File: config.mk
export PLATFORM = asap7
export DESIGN_NAME = decode_stage
export DESIGN_NICKNAME = d
export VERILOG_FILES = /design/src/rtl/decode_stage.sv
export SDC_FILE = /design/constraint.sdc
export NUM_CORES = 1
export LEC_CHECK = 0
export ABC_AREA = 1
export BUFFER_PORTS_ARGS = -buffer_cell BUFx3_ASAP7_75t_R
export CORE_ASPECT_RATIO = 0.8
export CORE_MARGIN = 1
export CORE_UTILIZATION = 55
export CORNER = BC
export CTS_CLUSTER_DIAMETER = 50
export DETAILED_ROUTE_END_ITERATION = 6
export HOLD_SLACK_MARGIN = 2.0
export PLACE_DENSITY = 0.81
export SYNTH_ARGS = -nofsm -noshare
export SYNTH_HDL_FRONTEND = slang
export SYNTH_SLANG_ARGS = --single-unit
File: constraint.sdc
# times in ps, capacitances in fF
create_clock -name clk -period 204 [get_ports clk]
set_clock_uncertainty 20 [all_clocks]
set_input_delay 20.4 -clock clk [delete_from_list [all_inputs] [get_ports clk]]
set_output_delay 20.4 -clock clk [all_outputs]
set_load 1 [all_outputs]
File: src/rtl/decode_stage.sv
// Single-issue instruction decode stage: output register plus 1-entry skid buffer.
// Optional performance counters are built only when DECODE_PERF_CNT_EN is defined.
module decode_stage #(
    parameter int DATA_W = 32
) (
    input  logic              clk,
    input  logic              nrst,
    input  logic              in_valid,
    output logic              in_ready,
    input  logic [DATA_W-1:0] instr,
    input  logic              flush,
    output logic              out_valid,
    input  logic              out_ready,
    output logic [5:0]        aluop,
    output logic [4:0]        rd,
    output logic [4:0]        rs1,
    output logic [4:0]        rs2,
    output logic [DATA_W-1:0] imm,
    output logic [6:0]        ctrl,
    output logic [2:0]        br_cond,
    output logic [15:0]       perf_dec,
    output logic [15:0]       perf_bub
);

    typedef struct packed {
        logic [5:0]        aluop;
        logic [4:0]        rd;
        logic [4:0]        rs1;
        logic [4:0]        rs2;
        logic [DATA_W-1:0] imm;
        logic [6:0]        ctrl;
        logic [2:0]        br_cond;
    } bundle_t;

    bundle_t    dec;
    logic       is_stall;
    logic [6:0] op;
    logic       use_imm, reg_write, set_flags, mem_read, mem_write, branch, illegal;

    assign op = instr[31:25];

    always_comb begin
        use_imm   = 1'b0;
        reg_write = 1'b0;
        set_flags = 1'b0;
        mem_read  = 1'b0;
        mem_write = 1'b0;
        branch    = 1'b0;
        illegal   = 1'b0;
        is_stall  = 1'b0;
        dec         = '0;
        dec.rd      = instr[24:20];
        dec.rs1     = instr[19:15];
        dec.rs2     = instr[14:10];
        dec.imm     = {{(DATA_W-15){instr[14]}}, instr[14:0]};
        if (op <= 7'h09) begin
            dec.aluop = 6'(op >> 1);
            use_imm   = op[0];
            reg_write = (op < 7'h08);
            set_flags = (op >= 7'h08);
        end else if (op == 7'h0A) begin
            dec.aluop = 6'd5;
            reg_write = 1'b1;
        end else if (op <= 7'h14) begin
            // odd opcode is the register form, even the immediate form
            dec.aluop = 6'd6 + 6'((op - 7'h0B) >> 1);
            use_imm   = ~op[0];
            reg_write = 1'b1;
        end else if (op == 7'h15 || op == 7'h16) begin
            dec.aluop = 6'd11;
            use_imm   = (op == 7'h16);
            reg_write = 1'b1;
        end else if (op == 7'h17) begin
            dec.aluop = 6'd12;
            use_imm   = 1'b1;
            mem_read  = 1'b1;
            reg_write = 1'b1;
        end else if (op == 7'h18) begin
            dec.aluop = 6'd13;
            use_imm   = 1'b1;
            mem_write = 1'b1;
        end else if (op <= 7'h26) begin
            dec.aluop   = op[0] ? 6'd14 : 6'd15;
            use_imm     = op[0];
            branch      = 1'b1;
            dec.br_cond = 3'((op - 7'h19) >> 1);
        end else if (op == 7'h7F) begin
            is_stall = 1'b1;
        end else begin
            illegal = 1'b1;
        end
        dec.ctrl = {use_imm, reg_write, set_flags, mem_read, mem_write, branch, illegal};
    end

    bundle_t out_q, out_d, skid_q, skid_d;
    logic    out_valid_q, out_valid_d, skid_valid_q, skid_valid_d;
    logic    acc, acc_bundle, acc_stall, out_free;

    assign in_ready   = ~skid_valid_q;
    assign acc        = in_valid & in_ready & ~flush;
    assign acc_bundle = acc & ~is_stall;
    assign acc_stall  = acc & is_stall;
    assign out_free   = ~out_valid_q | out_ready;

    always_comb begin
        out_d        = out_q;
        out_valid_d  = out_valid_q;
        skid_d       = skid_q;
        skid_valid_d = skid_valid_q;
        if (flush) begin
            out_valid_d  = 1'b0;
            skid_valid_d = 1'b0;
        end else if (out_free) begin
            // in_ready is low while the skid is full, so no new accept competes with the drain
            if (skid_valid_q) begin
                out_d        = skid_q;
                out_valid_d  = 1'b1;
                skid_valid_d = 1'b0;
            end else if (acc_bundle) begin
                out_d       = dec;
                out_valid_d = 1'b1;
            end else begin
                out_valid_d = 1'b0;
            end
        end else if (acc_bundle) begin
            skid_d       = dec;
            skid_valid_d = 1'b1;
        end
    end

    always_ff @(posedge clk or negedge nrst) begin
        if (!nrst) begin
            out_q        <= '0;
            out_valid_q  <= 1'b0;
            skid_q       <= '0;
            skid_valid_q <= 1'b0;
        end else begin
            out_q        <= out_d;
            out_valid_q  <= out_valid_d;
            skid_q       <= skid_d;
            skid_valid_q <= skid_valid_d;
        end
    end

    assign out_valid = out_valid_q;
    assign aluop     = out_q.aluop;
    assign rd        = out_q.rd;
    assign rs1       = out_q.rs1;
    assign rs2       = out_q.rs2;
    assign imm       = out_q.imm;
    assign ctrl      = out_q.ctrl;
    assign br_cond   = out_q.br_cond;

`ifdef DECODE_PERF_CNT_EN
    logic [15:0] perf_dec_q, perf_dec_d, perf_bub_q, perf_bub_d;

    always_comb begin
        perf_dec_d = perf_dec_q + 16'(acc_bundle);
        perf_bub_d = perf_bub_q + 16'(acc_stall);
    end

    always_ff @(posedge clk or negedge nrst) begin
        if (!nrst) begin
            perf_dec_q <= '0;
            perf_bub_q <= '0;
        end else begin
            perf_dec_q <= perf_dec_d;
            perf_bub_q <= perf_bub_d;
        end
    end

    assign perf_dec = perf_dec_q;
    assign perf_bub = perf_bub_q;
`else
    logic unused_stall;
    assign unused_stall = acc_stall;
    assign perf_dec     = '0;
    assign perf_bub     = '0;
`endif

endmodule

==> results of run 1 <==
## final cells by class
cell class | instances | area (sq um)
Clock buffer | 15 | 1.881
Clock inverter | 1 | 0.07290
Fill cell | 605 | 33.13
Inverter | 62 | 2.829
Multi-Input combinational cell | 314 | 29.76
Sequential cell | 80 | 30.33
Tap cell | 74 | 2.158
Tie cell | 114 | 4.986
Timing Repair Buffer | 247 | 20.56
## cells by family after synthesis
| family | Yosys count | share of synthesized area, % |
|---|---|---|
| XOR/XNOR | 2 | 0.4576 |
| other | 2 | 0.1248 |
| AO/OA/AOI/OAI | 144 | 20.30 |
| flip-flops | 80 | 43.26 |
| buffers and inverters | 144 | 14.16 |
| AND/OR/NAND/NOR | 168 | 21.69 |
## through the flow
stage | setup WS [ps] | total power [mW] | instances | hold WS, ps | utilization, %
2_1_floorplan | 4.258 | 1.244 | 652 | -16.50 | -
3_3_place_gp | 2.917 | 1.393 | 767 | 4.430 | 64.73
3_5_place_dp | -0.8732 | 1.404 | 767 | 4.416 | 64.73
4_1_cts | 2.061 | 1.878 | 907 | 2.532 | 73.53
5_1_grt | -1.044 | 1.939 | 907 | 3.998 | 73.65
6_report | 2.693 | 1.880 | 907 | 4.457 | 73.65
## worst min-delay path by stage
stage                         start                       end  slack, ps  cells past startpoint
after global routing      instr[30]     skid_q[3]$_DFFE_PN0P_          4                      6
after floorplan                nrst      aluop[0]$_DFFE_PN0P_        -17                      0
after CTS                 instr[30]    skid_q[59]$_DFFE_PN0P_          3                      6
after detailed placement       nrst     out_valid$_DFFE_PN0P_          4                      1
final                     instr[30]     skid_q[3]$_DFFE_PN0P_          4                      6
after global placement         nrst  skid_valid_q$_DFFE_PN0P_          4                      1
## layer usage
layer / routed length, um / vias to the layer above / global-route usage [%]
M5: 51 / 0 / 2.740
M2: 507 / 2835 / 22.45
M7: 0 / - / 0
M1: - / 2094 / -
M3: 668 / 392 / 20.02
M4: 195 / 58 / 4.492
M6: 0 / 0 / 0
## registers in the layout, summed over array words and instances (netlist names)
| register | cells |
|---|---|
| aluop | 4 |
| rd | 5 |
| rs1 | 5 |
| rs2 | 4 |
| br_cond | 3 |
| imm | 11 |
| skid_valid_q | 1 |
| ctrl | 7 |
| out_valid | 1 |
| skid_q | 39 |
## synthesized netlist by cell type
cell type,count
DFFASRHQNx1,80
INVx2,5
NOR3x1,1
NOR2x1,115
NAND2x1,26
XOR2x2,2
BUFx3,6
BUFx2,66
NAND2x2,2
OA21x2,3
NAND3x2,1
TIELOx1,1
AOI211x1,2
NOR2x2,1
AND2x4,1
AND3x1,5
AO21x1,83
INVx1,57
BUFx6f,7
BUFx12f,3
AO21x2,21
OAI21x1,23
OAI22x1,2
AND2x2,14
TIEHIx1,1
OR2x2,2
AOI21x1,9
AOI22x1,1
## timing repair
action | 4_1_cts | 5_1_grt
pin swaps | 0 | 4
setup endpoints to repair | 20 | 26
hold buffers | 124 | 0
hold endpoints to repair | 146 | 0
resized for setup | 2 | 5
## report_power, final
group / internal (mW) / leakage (nW) / total [mW] / switching, mW
Combinational: 0.373 / 35.3 / 0.664 / 0.290
Clock: 0.230 / 1.58 / 0.429 / 0.199
Sequential: 0.677 / 9.08 / 0.787 / 0.110
## placed cells by master, fill, tap and decap left out, types with 3 or more instances in the layout
master / instances
BUFx2: 126
NOR2x1: 115
BUFx3: 112
AO21x1: 83
DFFASRHQNx1: 80
TIEHIx1: 80
INVx1: 55
TIELOx1: 34
NAND2x1: 26
OAI21x1: 23
AO21x2: 21
AND2x2: 14
BUFx6f: 10
AOI21x1: 9
BUFx4: 9
INVx2: 6
AND3x1: 5
OA21x2: 3
## worst register-to-register path, stage delays in order, from the launching register on
cell         delay, ps
DFFASRHQNx1         47
AND3x1              22
INVx1                8
AOI21x1             12
OA21x2              30
BUFx6f              23
OAI21x1             14
OAI21x1             11
==> metrics.csv, run 1 <==
stage,metric,value,unit
route,drt drc,0,
clock_tree,Root Driver,BUFx4,
run_status,status,"finished, final reports clean",
clock_tree,clock sink total,80,
setup_path,Critical Path AT,215,ps
sta,Least-Margin Pin Slew,111.2,ps
sta,fmax,4968,MHz
sta,period utilization,98.68,%
layout,post-layout net count,865,
route,via count,5379,
setup_path,RR Endpoint,aluop[1]$_DFFE_PN0P_,
layout,Antenna diodes,0,
floorplanning,I/O pin count,134,
setup_path,sequence of cells on the critical path,"AND3x1, INVx1, AOI21x1, OA21x2, BUFx6f, OAI21x1, OAI21x1",
grt,vias in the first global route,5159,
placement,routability-driven placement congestion ratio,0.5462,
sta,TNS Setup,0,ps
setup_path,slowest cell delay on critical path,47,ps
setup_path,crit path max fanout,9,
route,DR vias/cell,5.931,
clock_tree,TritonCTS clock tree,built,
placement,cell area after placement,81.36,sq um
setup_path,r2r setup slk,3,ps
flow_run,Max-Cap Viols,0,
yosys,Synth top area share,43.26,%
grt,largest net degree at the start of global routing,66,
yosys,sequential fraction of the synthesis area,43.26,%
route,First-pass DRT Iterations,5,
grt,Total Routing Usage GR,10.09,%
yosys,post-synth top area cell,DFFASRHQNx1,
floorplanning,FP Rows,37,
yosys,Synth Cell Area,70.10,sq um
pwr,pwr dens,20300,mW/mm^2
setup_path,CP max stage cell,DFFASRHQNx1,
floorplanning,full die area,176.9,sq um
yosys,"top cells by area, synth","DFFASRHQNx1 43%, NOR2x1 14%, AO21x1 10%, BUFx2 6.9%, OAI21x1 3.8%",
setup_path,reg-to-reg critical path startpoint,skid_valid_q$_DFFE_PN0P_,
hold_path,worst hold path class,in2reg,
grt,first-pass GRT wire length,2.367,mm
setup_path,crit-path leading delay family,compound AO/OA/AOI/OAI gates,
sta,Relative slew margins,65.25,%
yosys,gate count of the mapped netlist,540,
setup_path,Worst Setup Start Kind,register,
setup_path,worst r2r path cells,7,
setup_path,CP endpoint,aluop[1]$_DFFE_PN0P_,
floorplanning,die width,14.62,um
layout,Area Growth Syn to Fin,32.05,%
grt,grt total ovfl,0,
setup_path,Worst EP required,218,ps
floorplanning,Die Y,12.10,um
placement,port bufs,99,
floorplanning,core box area,125.7,sq um
setup_path,Crit. End Element,register,
clock_tree,# H-tree levels,3,
setup_path,Worst path most repeated cell,OAI21x1,
clock_tree,TritonCTS Buffers,9,
clock_tree,Post-CTS Setup Bufs,0,
route,overall routed net length,1.422,mm
clock_tree,Clock Path Buffers,2,
setup_path,Crit Path Category,reg2reg,
setup_path,CP startpoint,skid_valid_q$_DFFE_PN0P_,
pwr,Max VDD drop,5.643,mV
yosys,Yosys reg bits,80,
pwr,Leak,45.95,nW
placement,hpwl dp,977.4,um
yosys,Synth Warn #,1,
layout,Final Cell Area,92.57,sq um
layout,share of cells above drive strength 1,38.06,%
yosys,post-synth cell types,28,
setup_path,CP bufs+invs,2,
route,WL/cell,1.568,um
clock_tree,"CTS clk-pin slew, worst paths",17,ps
route,DRT iter0 DRCs,137,
sta,final hold violations,0,
route,ANT nets after route,0,
sta,Tmin final,201.3,ps
sta,setup violators final,0,
setup_path,critical path depth,7,
sta,Slew Limit Fails,0,
sta,RSZ-0062 raised after global routing,yes,
floorplanning,Initial Util,55.77,%
yosys,syn avg cell area,0.1298,sq um
clock_tree,Skew-Pair Late Insertion Delay,47,ps
No activity file was read; power rests on OpenSTA's default activity.
==> run 2: changes to the inputs <==
--- a/config.mk
+++ b/config.mk
@@ -13,2 +13,3 @@
 export CORNER = BC
+export CTS_BUF_LIST = BUFx8_ASAP7_75t_R BUFx16f_ASAP7_75t_R
 export CTS_CLUSTER_DIAMETER = 50
==> constraint.sdc (replaced) <==
# times in ps, capacitances in fF
create_clock -name clk -period 204 [get_ports clk]
set_clock_uncertainty 20 [all_clocks]
set_input_delay 61.2 -clock clk [delete_from_list [all_inputs] [get_ports clk]]
set_output_delay 61.2 -clock clk [all_outputs]
set_load 1 [all_outputs]
==> metrics.csv, run 2 (synthesis gave the netlist of run 1 again) <==
stage,metric,value,unit,change
floorplanning,FP Rows,37,,unchanged
placement,placed insts,799,,+4.2%
sta,Least-Margin Pin Slew,81.90,ps,-29.29 ps
clock_tree,"CTS clk-pin slew, worst paths",11,ps,-6 ps
flow_run,Max-Cap Viols,0,,unchanged
floorplanning,Initial Util,55.77,%,unchanged
layout,Multi-input gate area,31.38,sq um,+5.4%
setup_path,RR Endpoint,skid_q[19]$_DFFE_PN0P_,,
grt,grt total ovfl,0,,unchanged
layout,fill count,629,,+4.0%
sta,worst setup margin,-6.972,ps,-9.665 ps
layout,"non-filler cells, final",830,,-8.5%
clock_tree,# H-tree levels,3,,unchanged
layout,"commonest non-fill, non-tap cell in the layout",BUFx3,,
route,DRT iter0 DRCs,89,,-35%
sta,Tmin final,211.0,ps,+9.665 ps
run_status,status,finished with violations,,
route,overall routed net length,1.471,mm,+3.4%
route,via count,5119,,-4.8%
floorplanning,core box area,125.7,sq um,unchanged
placement,dpl ws,-32.71,ps,-31.84 ps
clock_tree,Root Driver,BUFx8,,
layout,number of flip-flops in the largest register,39,,unchanged
layout,"commonest non-fill, non-tap cells in the layout","145 x BUFx3, 94 x NOR2x1, 83 x AO21x1",,
route,DR vias/cell,6.167,,+4.0%
setup_path,worst r2r path cells,8,,+1
pwr,Sw Ratio,32.37,%,+0.46 points
pwr,Pint,1.287,mW,+0.60%
sta,period utilization,103.4,%,+4.7 points
clock_tree,TritonCTS Buffers,9,,unchanged
placement,routability-driven placement congestion ratio,0.5471,,+0.16%
route,WL/cell,1.772,um,+13%
grt,first-pass GRT wire length,2.270,mm,-4.1%
grt,vias in the first global route,4908,,-4.9%
pwr,share of total power in the clock network,22.3,%,-0.5 points
placement,port bufs,99,,unchanged
route,drt drc,0,,unchanged
pwr,Leak,47.76,nW,+3.9%
setup_path,crit path max fanout,10,,+1
setup_path,CP startpoint,imm[30]$_DFFE_PN0P_,,
sta,fmax,4740,MHz,-4.6%
hold_path,worst hold path class,in2async,,
run_status,failing checks,setup timing,,
floorplanning,Die Y,12.10,um,unchanged
clock_tree,Clock Path Buffers,2,,unchanged
pwr,Total Power,1.904,mW,+1.3%
clock_tree,TritonCTS clock tree,built,,
pwr,Comb pwr share,35.7,%,+0.4 points
clock_tree,Skew-Pair Late Insertion Delay,41,ps,-6 ps
grt,Total Routing Usage GR,9.818,%,-0.27 points
layout,post-layout net count,790,,-8.7%
layout,storage element area,30.33,sq um,unchanged
sta,setup violators final,67,,+67
placement,hpwl dp,1.070,mm,+9.4%
pwr,Max VDD drop,7.544,mV,+34%
layout,Antenna diodes,0,,unchanged
pwr,sw power,0.6163,mW,+2.8%
grt,largest net degree at the start of global routing,30,,-55%
setup_path,Critical Path AT,130,ps,-86 ps
sta,final hold violations,0,,unchanged
floorplanning,die width,14.62,um,unchanged
setup_path,Crit. End Element,output port,,
floorplanning,I/O pin count,134,,unchanged
layout,Area Growth Syn to Fin,29.01,%,
setup_path,Crit Path Category,reg2out,,
setup_path,reg-to-reg critical path startpoint,skid_valid_q$_DFFE_PN0P_,,
clock_tree,clock sink total,80,,unchanged
setup_path,r2r setup slk,-6,ps,-9 ps
layout,share of cells above drive strength 1,34.39,%,-3.7 points
setup_path,Worst EP required,123,ps,-95 ps
floorplanning,full die area,176.9,sq um,unchanged
sta,Slew Limit Fails,0,,unchanged
route,First-pass DRT Iterations,3,,-2
sta,RSZ-0062 raised after global routing,yes,,
sta,Relative slew margins,74.41,%,+9.2 points
layout,Biggest register,skid_q,,
pwr,pwr dens,21050,mW/mm^2,+3.7%
pwr,Reg power frac,42.0,%,about the same
route,ANT nets after route,0,,unchanged
setup_path,Worst Setup Start Kind,register,,
run 2: cell types whose count changed in the layout (fill, tap and decap cells not counted), moves of 4 or more:
cell,change
BUFx8,+8
BUFx2,-126
NOR2x2,+21
BUFx4,-8
NOR2x1,-21
BUFx3,+33
BUFx6f,+10
INVx1,+4
run 2: worst max-delay path by stage:
stage                                         to  slack [ps]
final                                    imm[23]          -7
after global routing                     imm[24]         -13
after CTS                                imm[23]          -7
after detailed placement      rs1[2]$_DFFE_PN0P_         -33
after global placement    br_cond[0]$_DFFE_PN0P_         -30
after floorplan              imm[30]$_DFFE_PN0P_         -19
run 2: metrics by stage:
stage / hold WS [ps] / utilization (%) / TNS (ps) / area (sq um)
2_1_floorplan: 18.31 / - / -1358 / 76.14
3_3_place_gp: 20.64 / 67.56 / -1878 / 84.91
3_5_place_dp: 21.66 / 67.56 / -2076 / 84.91
4_1_cts: 7.379 / 70.13 / -147.4 / 88.15
5_1_grt: 5.182 / 71.95 / -715.3 / 90.44
6_report: 3.099 / 71.95 / -322.5 / 90.44
run 2: power by group through the flow:
stage | combinational (mW) | clock, mW | sequential (mW)
3_3_place_gp | 0.626 | 0 | 0.795
5_1_grt | 0.710 | 0.446 | 0.808
4_1_cts | 0.654 | 0.426 | 0.790
2_1_floorplan | 0.469 | 0 | 0.787
6_report | 0.679 | 0.425 | 0.800
3_5_place_dp | 0.636 | 0 | 0.799
run 2: area by class of cell:
type                       instances  share of cell area (%)
tap                               74                   2.386
tie                              114                   5.513
clock buffer                      10                   1.935
clock inverter                     4                  0.2096
sequential                        80                   33.53
multi-input combinational        315                   34.69
inverter                          62                   3.144
timing repair buffer             171                   18.59
run 2: timing repair:
item / 4_1_cts / 5_1_grt
pin swaps: 3 / 4
setup buffers: 6 / 0
hold buffers: 0 / 0
gates cloned: 3 / 8
setup endpoints to repair: 46 / 84
gates resized for setup: 15 / 40
run 2: per-layer routing:
layer / track usage, % / up-vias / routed length, um
M7: 0 / - / 0
M6: 0 / 0 / 0
M5: 2.578 / 0 / 42
M4: 4.560 / 64 / 190
M3: 19.85 / 361 / 725
M2: 21.30 / 2750 / 513
M1: - / 1944 / -
run 2: critical path: stages (launching register included):
cell         delay (ps)
DFFASRHQNx1          45
INVx2                12
BUFx6f               16
BUFx3                13
==> run 3: changes to the inputs <==
- PLACE_DENSITY: 0.81 -> 0.93
==> metrics.csv, run 3 (synthesis gave the netlist of run 1 again) <==
stage,metric,value,unit,change
clock_tree,clock sink total,80,,unchanged
sta,fmax,4659,MHz,-1.7%
sta,RSZ-0062 raised after global routing,yes,,
pwr,Max VDD drop,6.629,mV,-12%
setup_path,Worst EP required,220,ps,+97 ps
sta,setup violators final,50,,-25%
layout,number of flip-flops in the largest register,39,,unchanged
layout,Final Cell Area,91.11,sq um,+0.74%
pwr,Comb pwr share,35.4,%,-0.3 points
flow_run,Max-Cap Viols,0,,unchanged
layout,Antenna diodes,0,,unchanged
placement,cell area after placement,83.98,sq um,-1.1%
grt,largest net degree at the start of global routing,37,,+23%
grt,grt total ovfl,0,,unchanged
route,ANT nets after route,0,,unchanged
setup_path,Crit Path Category,reg2reg,,
route,drt drc,0,,unchanged
route,via count,5074,,-0.88%
sta,Tmin final,214.6,ps,+3.654 ps
run_status,failing checks,setup timing,,
floorplanning,core box area,125.7,sq um,unchanged
layout,storage element area,30.33,sq um,unchanged
layout,Biggest register,skid_q,,
clock_tree,"CTS clk-pin slew, worst paths",14,ps,+2 ps
grt,vias in the first global route,4768,,-2.9%
route,DR vias/cell,6.128,,-0.64%
placement,hpwl dp,1.049,mm,-1.9%
sta,period utilization,105.2,%,+1.8 points
layout,post-layout net count,787,,-0.38%
pwr,Reg power frac,41.0,%,-1.0 points
setup_path,Critical Path AT,231,ps,+101 ps
placement,routability-driven placement congestion ratio,0.5586,,+2.1%
run_status,status,finished with violations,,
clock_tree,TritonCTS Buffers,9,,unchanged
placement,dpl ws,-34.08,ps,-1.373 ps
pwr,Leak,48.27,nW,+1.0%
route,DRT iter0 DRCs,75,,-16%
layout,Multi-input gate area,31.51,sq um,+0.42%
sta,worst setup margin,-10.63,ps,-3.654 ps
clock_tree,Clock Path Buffers,2,,unchanged
layout,Area Growth Syn to Fin,29.97,%,
setup_path,Worst Setup Start Kind,register,,
placement,placed insts,793,,-0.75%
grt,Total Routing Usage GR,9.586,%,-0.23 points
floorplanning,I/O pin count,134,,unchanged
pwr,Sw Ratio,32.40,%,about the same
sta,Least-Margin Pin Slew,70.91,ps,-10.99 ps
setup_path,r2r setup slk,-11,ps,-4 ps
floorplanning,die width,14.62,um,unchanged
layout,"non-filler cells, final",828,,-0.24%
placement,port bufs,99,,unchanged
layout,fill count,607,,-3.5%
setup_path,crit path max fanout,8,,-2
sta,final hold violations,0,,unchanged
clock_tree,# H-tree levels,3,,unchanged
layout,share of cells above drive strength 1,35.15,%,+0.75 points
setup_path,Crit. End Element,register,,
pwr,sw power,0.6319,mW,+2.5%
clock_tree,Root Driver,BUFx8,,
floorplanning,Initial Util,55.77,%,unchanged
pwr,Pint,1.318,mW,+2.4%
route,overall routed net length,1.430,mm,-2.8%
sta,Relative slew margins,77.84,%,+3.4 points
pwr,pwr dens,21410,mW/mm^2,+1.7%
route,First-pass DRT Iterations,4,,+1
clock_tree,TritonCTS clock tree,built,,
layout,"commonest non-fill, non-tap cell in the layout",BUFx3,,
floorplanning,full die area,176.9,sq um,unchanged
hold_path,worst hold path class,in2reg,,
clock_tree,Skew-Pair Late Insertion Delay,41,ps,about the same
route,WL/cell,1.727,um,-2.6%
floorplanning,Die Y,12.10,um,unchanged
grt,first-pass GRT wire length,2.208,mm,-2.7%
sta,Slew Limit Fails,0,,unchanged
pwr,share of total power in the clock network,23.6,%,+1.3 points
floorplanning,FP Rows,37,,unchanged
layout,"commonest non-fill, non-tap cells in the layout","142 x BUFx3, 94 x NOR2x1, 83 x AO21x1",,
## run 3: changes by cell type in the layout (fill, tap and decap cells not counted), sizes merged
| cell | previous run | this run |
|---|---|---|
| OA21 | 4 | 3 |
| BUF | 181 | 180 |
## run 3: worst max-delay path, stage by stage, from the launching register on
cell and delay, ps:
DFFASRHQNx1 44, AND3x1 22, INVx1 9, AOI21x1 12, OA21x2 33, BUFx6f 21
BUFx12f 15, NOR2x2 7, AO21x2 18
## run 3: stage by stage
step	total power [mW]	util [%]	hold slack [ps]	TNS [ps]
final	1.950	72.49	11.32	-309.8
after global routing	2.012	72.49	9.050	-553.1
after CTS	1.892	69.06	2.501	-124.4
after detailed placement	1.426	66.81	20.01	-2256
after global placement	1.412	66.81	19.87	-2121
after floorplan	1.256	-	18.31	-1358
## run 3: final timing paths
path	start	to	cells after the start
worst max-delay path	skid_valid_q$_DFFE_PN0P_	rs2[2]$_DFFE_PN0P_	8
worst min-delay path	instr[8]	skid_q[18]$_DFFE_PN0P_	2
worst max register to register	skid_valid_q$_DFFE_PN0P_	rs2[2]$_DFFE_PN0P_	8
worst min register to register	skid_q[59]$_DFFE_PN0P_	skid_q[59]$_DFFE_PN0P_	1
max in group asynchronous	nrst	rs2[0]$_DFFE_PN0P_	3
min in group asynchronous	nrst	ctrl[6]$_DFFE_PN0P_	2
## run 3: layout make-up
type | instances | area share, %
repair buffers | 169 | 18.77
clock buffers | 11 | 2.112
well taps | 74 | 2.368
inverters | 62 | 3.137
flip-flops and latches | 80 | 33.29
clock inverters | 4 | 0.2720
multi-input cells | 314 | 34.58
tie cells | 114 | 5.473
## run 3: timing repair
item                                    CTS  global route
setup buffers                             3             7
resized for setup                        10            58
hold buffers                              0             1
cloned                                    2             7
pin swaps                                 0             3
endpoints found under the hold margin     0             1
endpoints found under the setup margin   34            74
## run 3: power groups by stage
stage                     Sequential [mW]  Clock, mW  Combinational, mW
after floorplan                     0.787          0              0.469
after global placement              0.796          0              0.616
after detailed placement            0.799          0              0.627
after CTS                           0.791      0.463              0.639
after global routing                0.807      0.482              0.723
final                               0.800      0.461              0.690
## run 3: metal layers
layer	up-vias	GRT usage [%]	routed length, um
M1	1937	-	-
M2	2678	21.69	483
M3	389	18.40	675
M4	70	4.176	215
M5	0	3.158	56
M6	0	0	0
M7	-	0	0
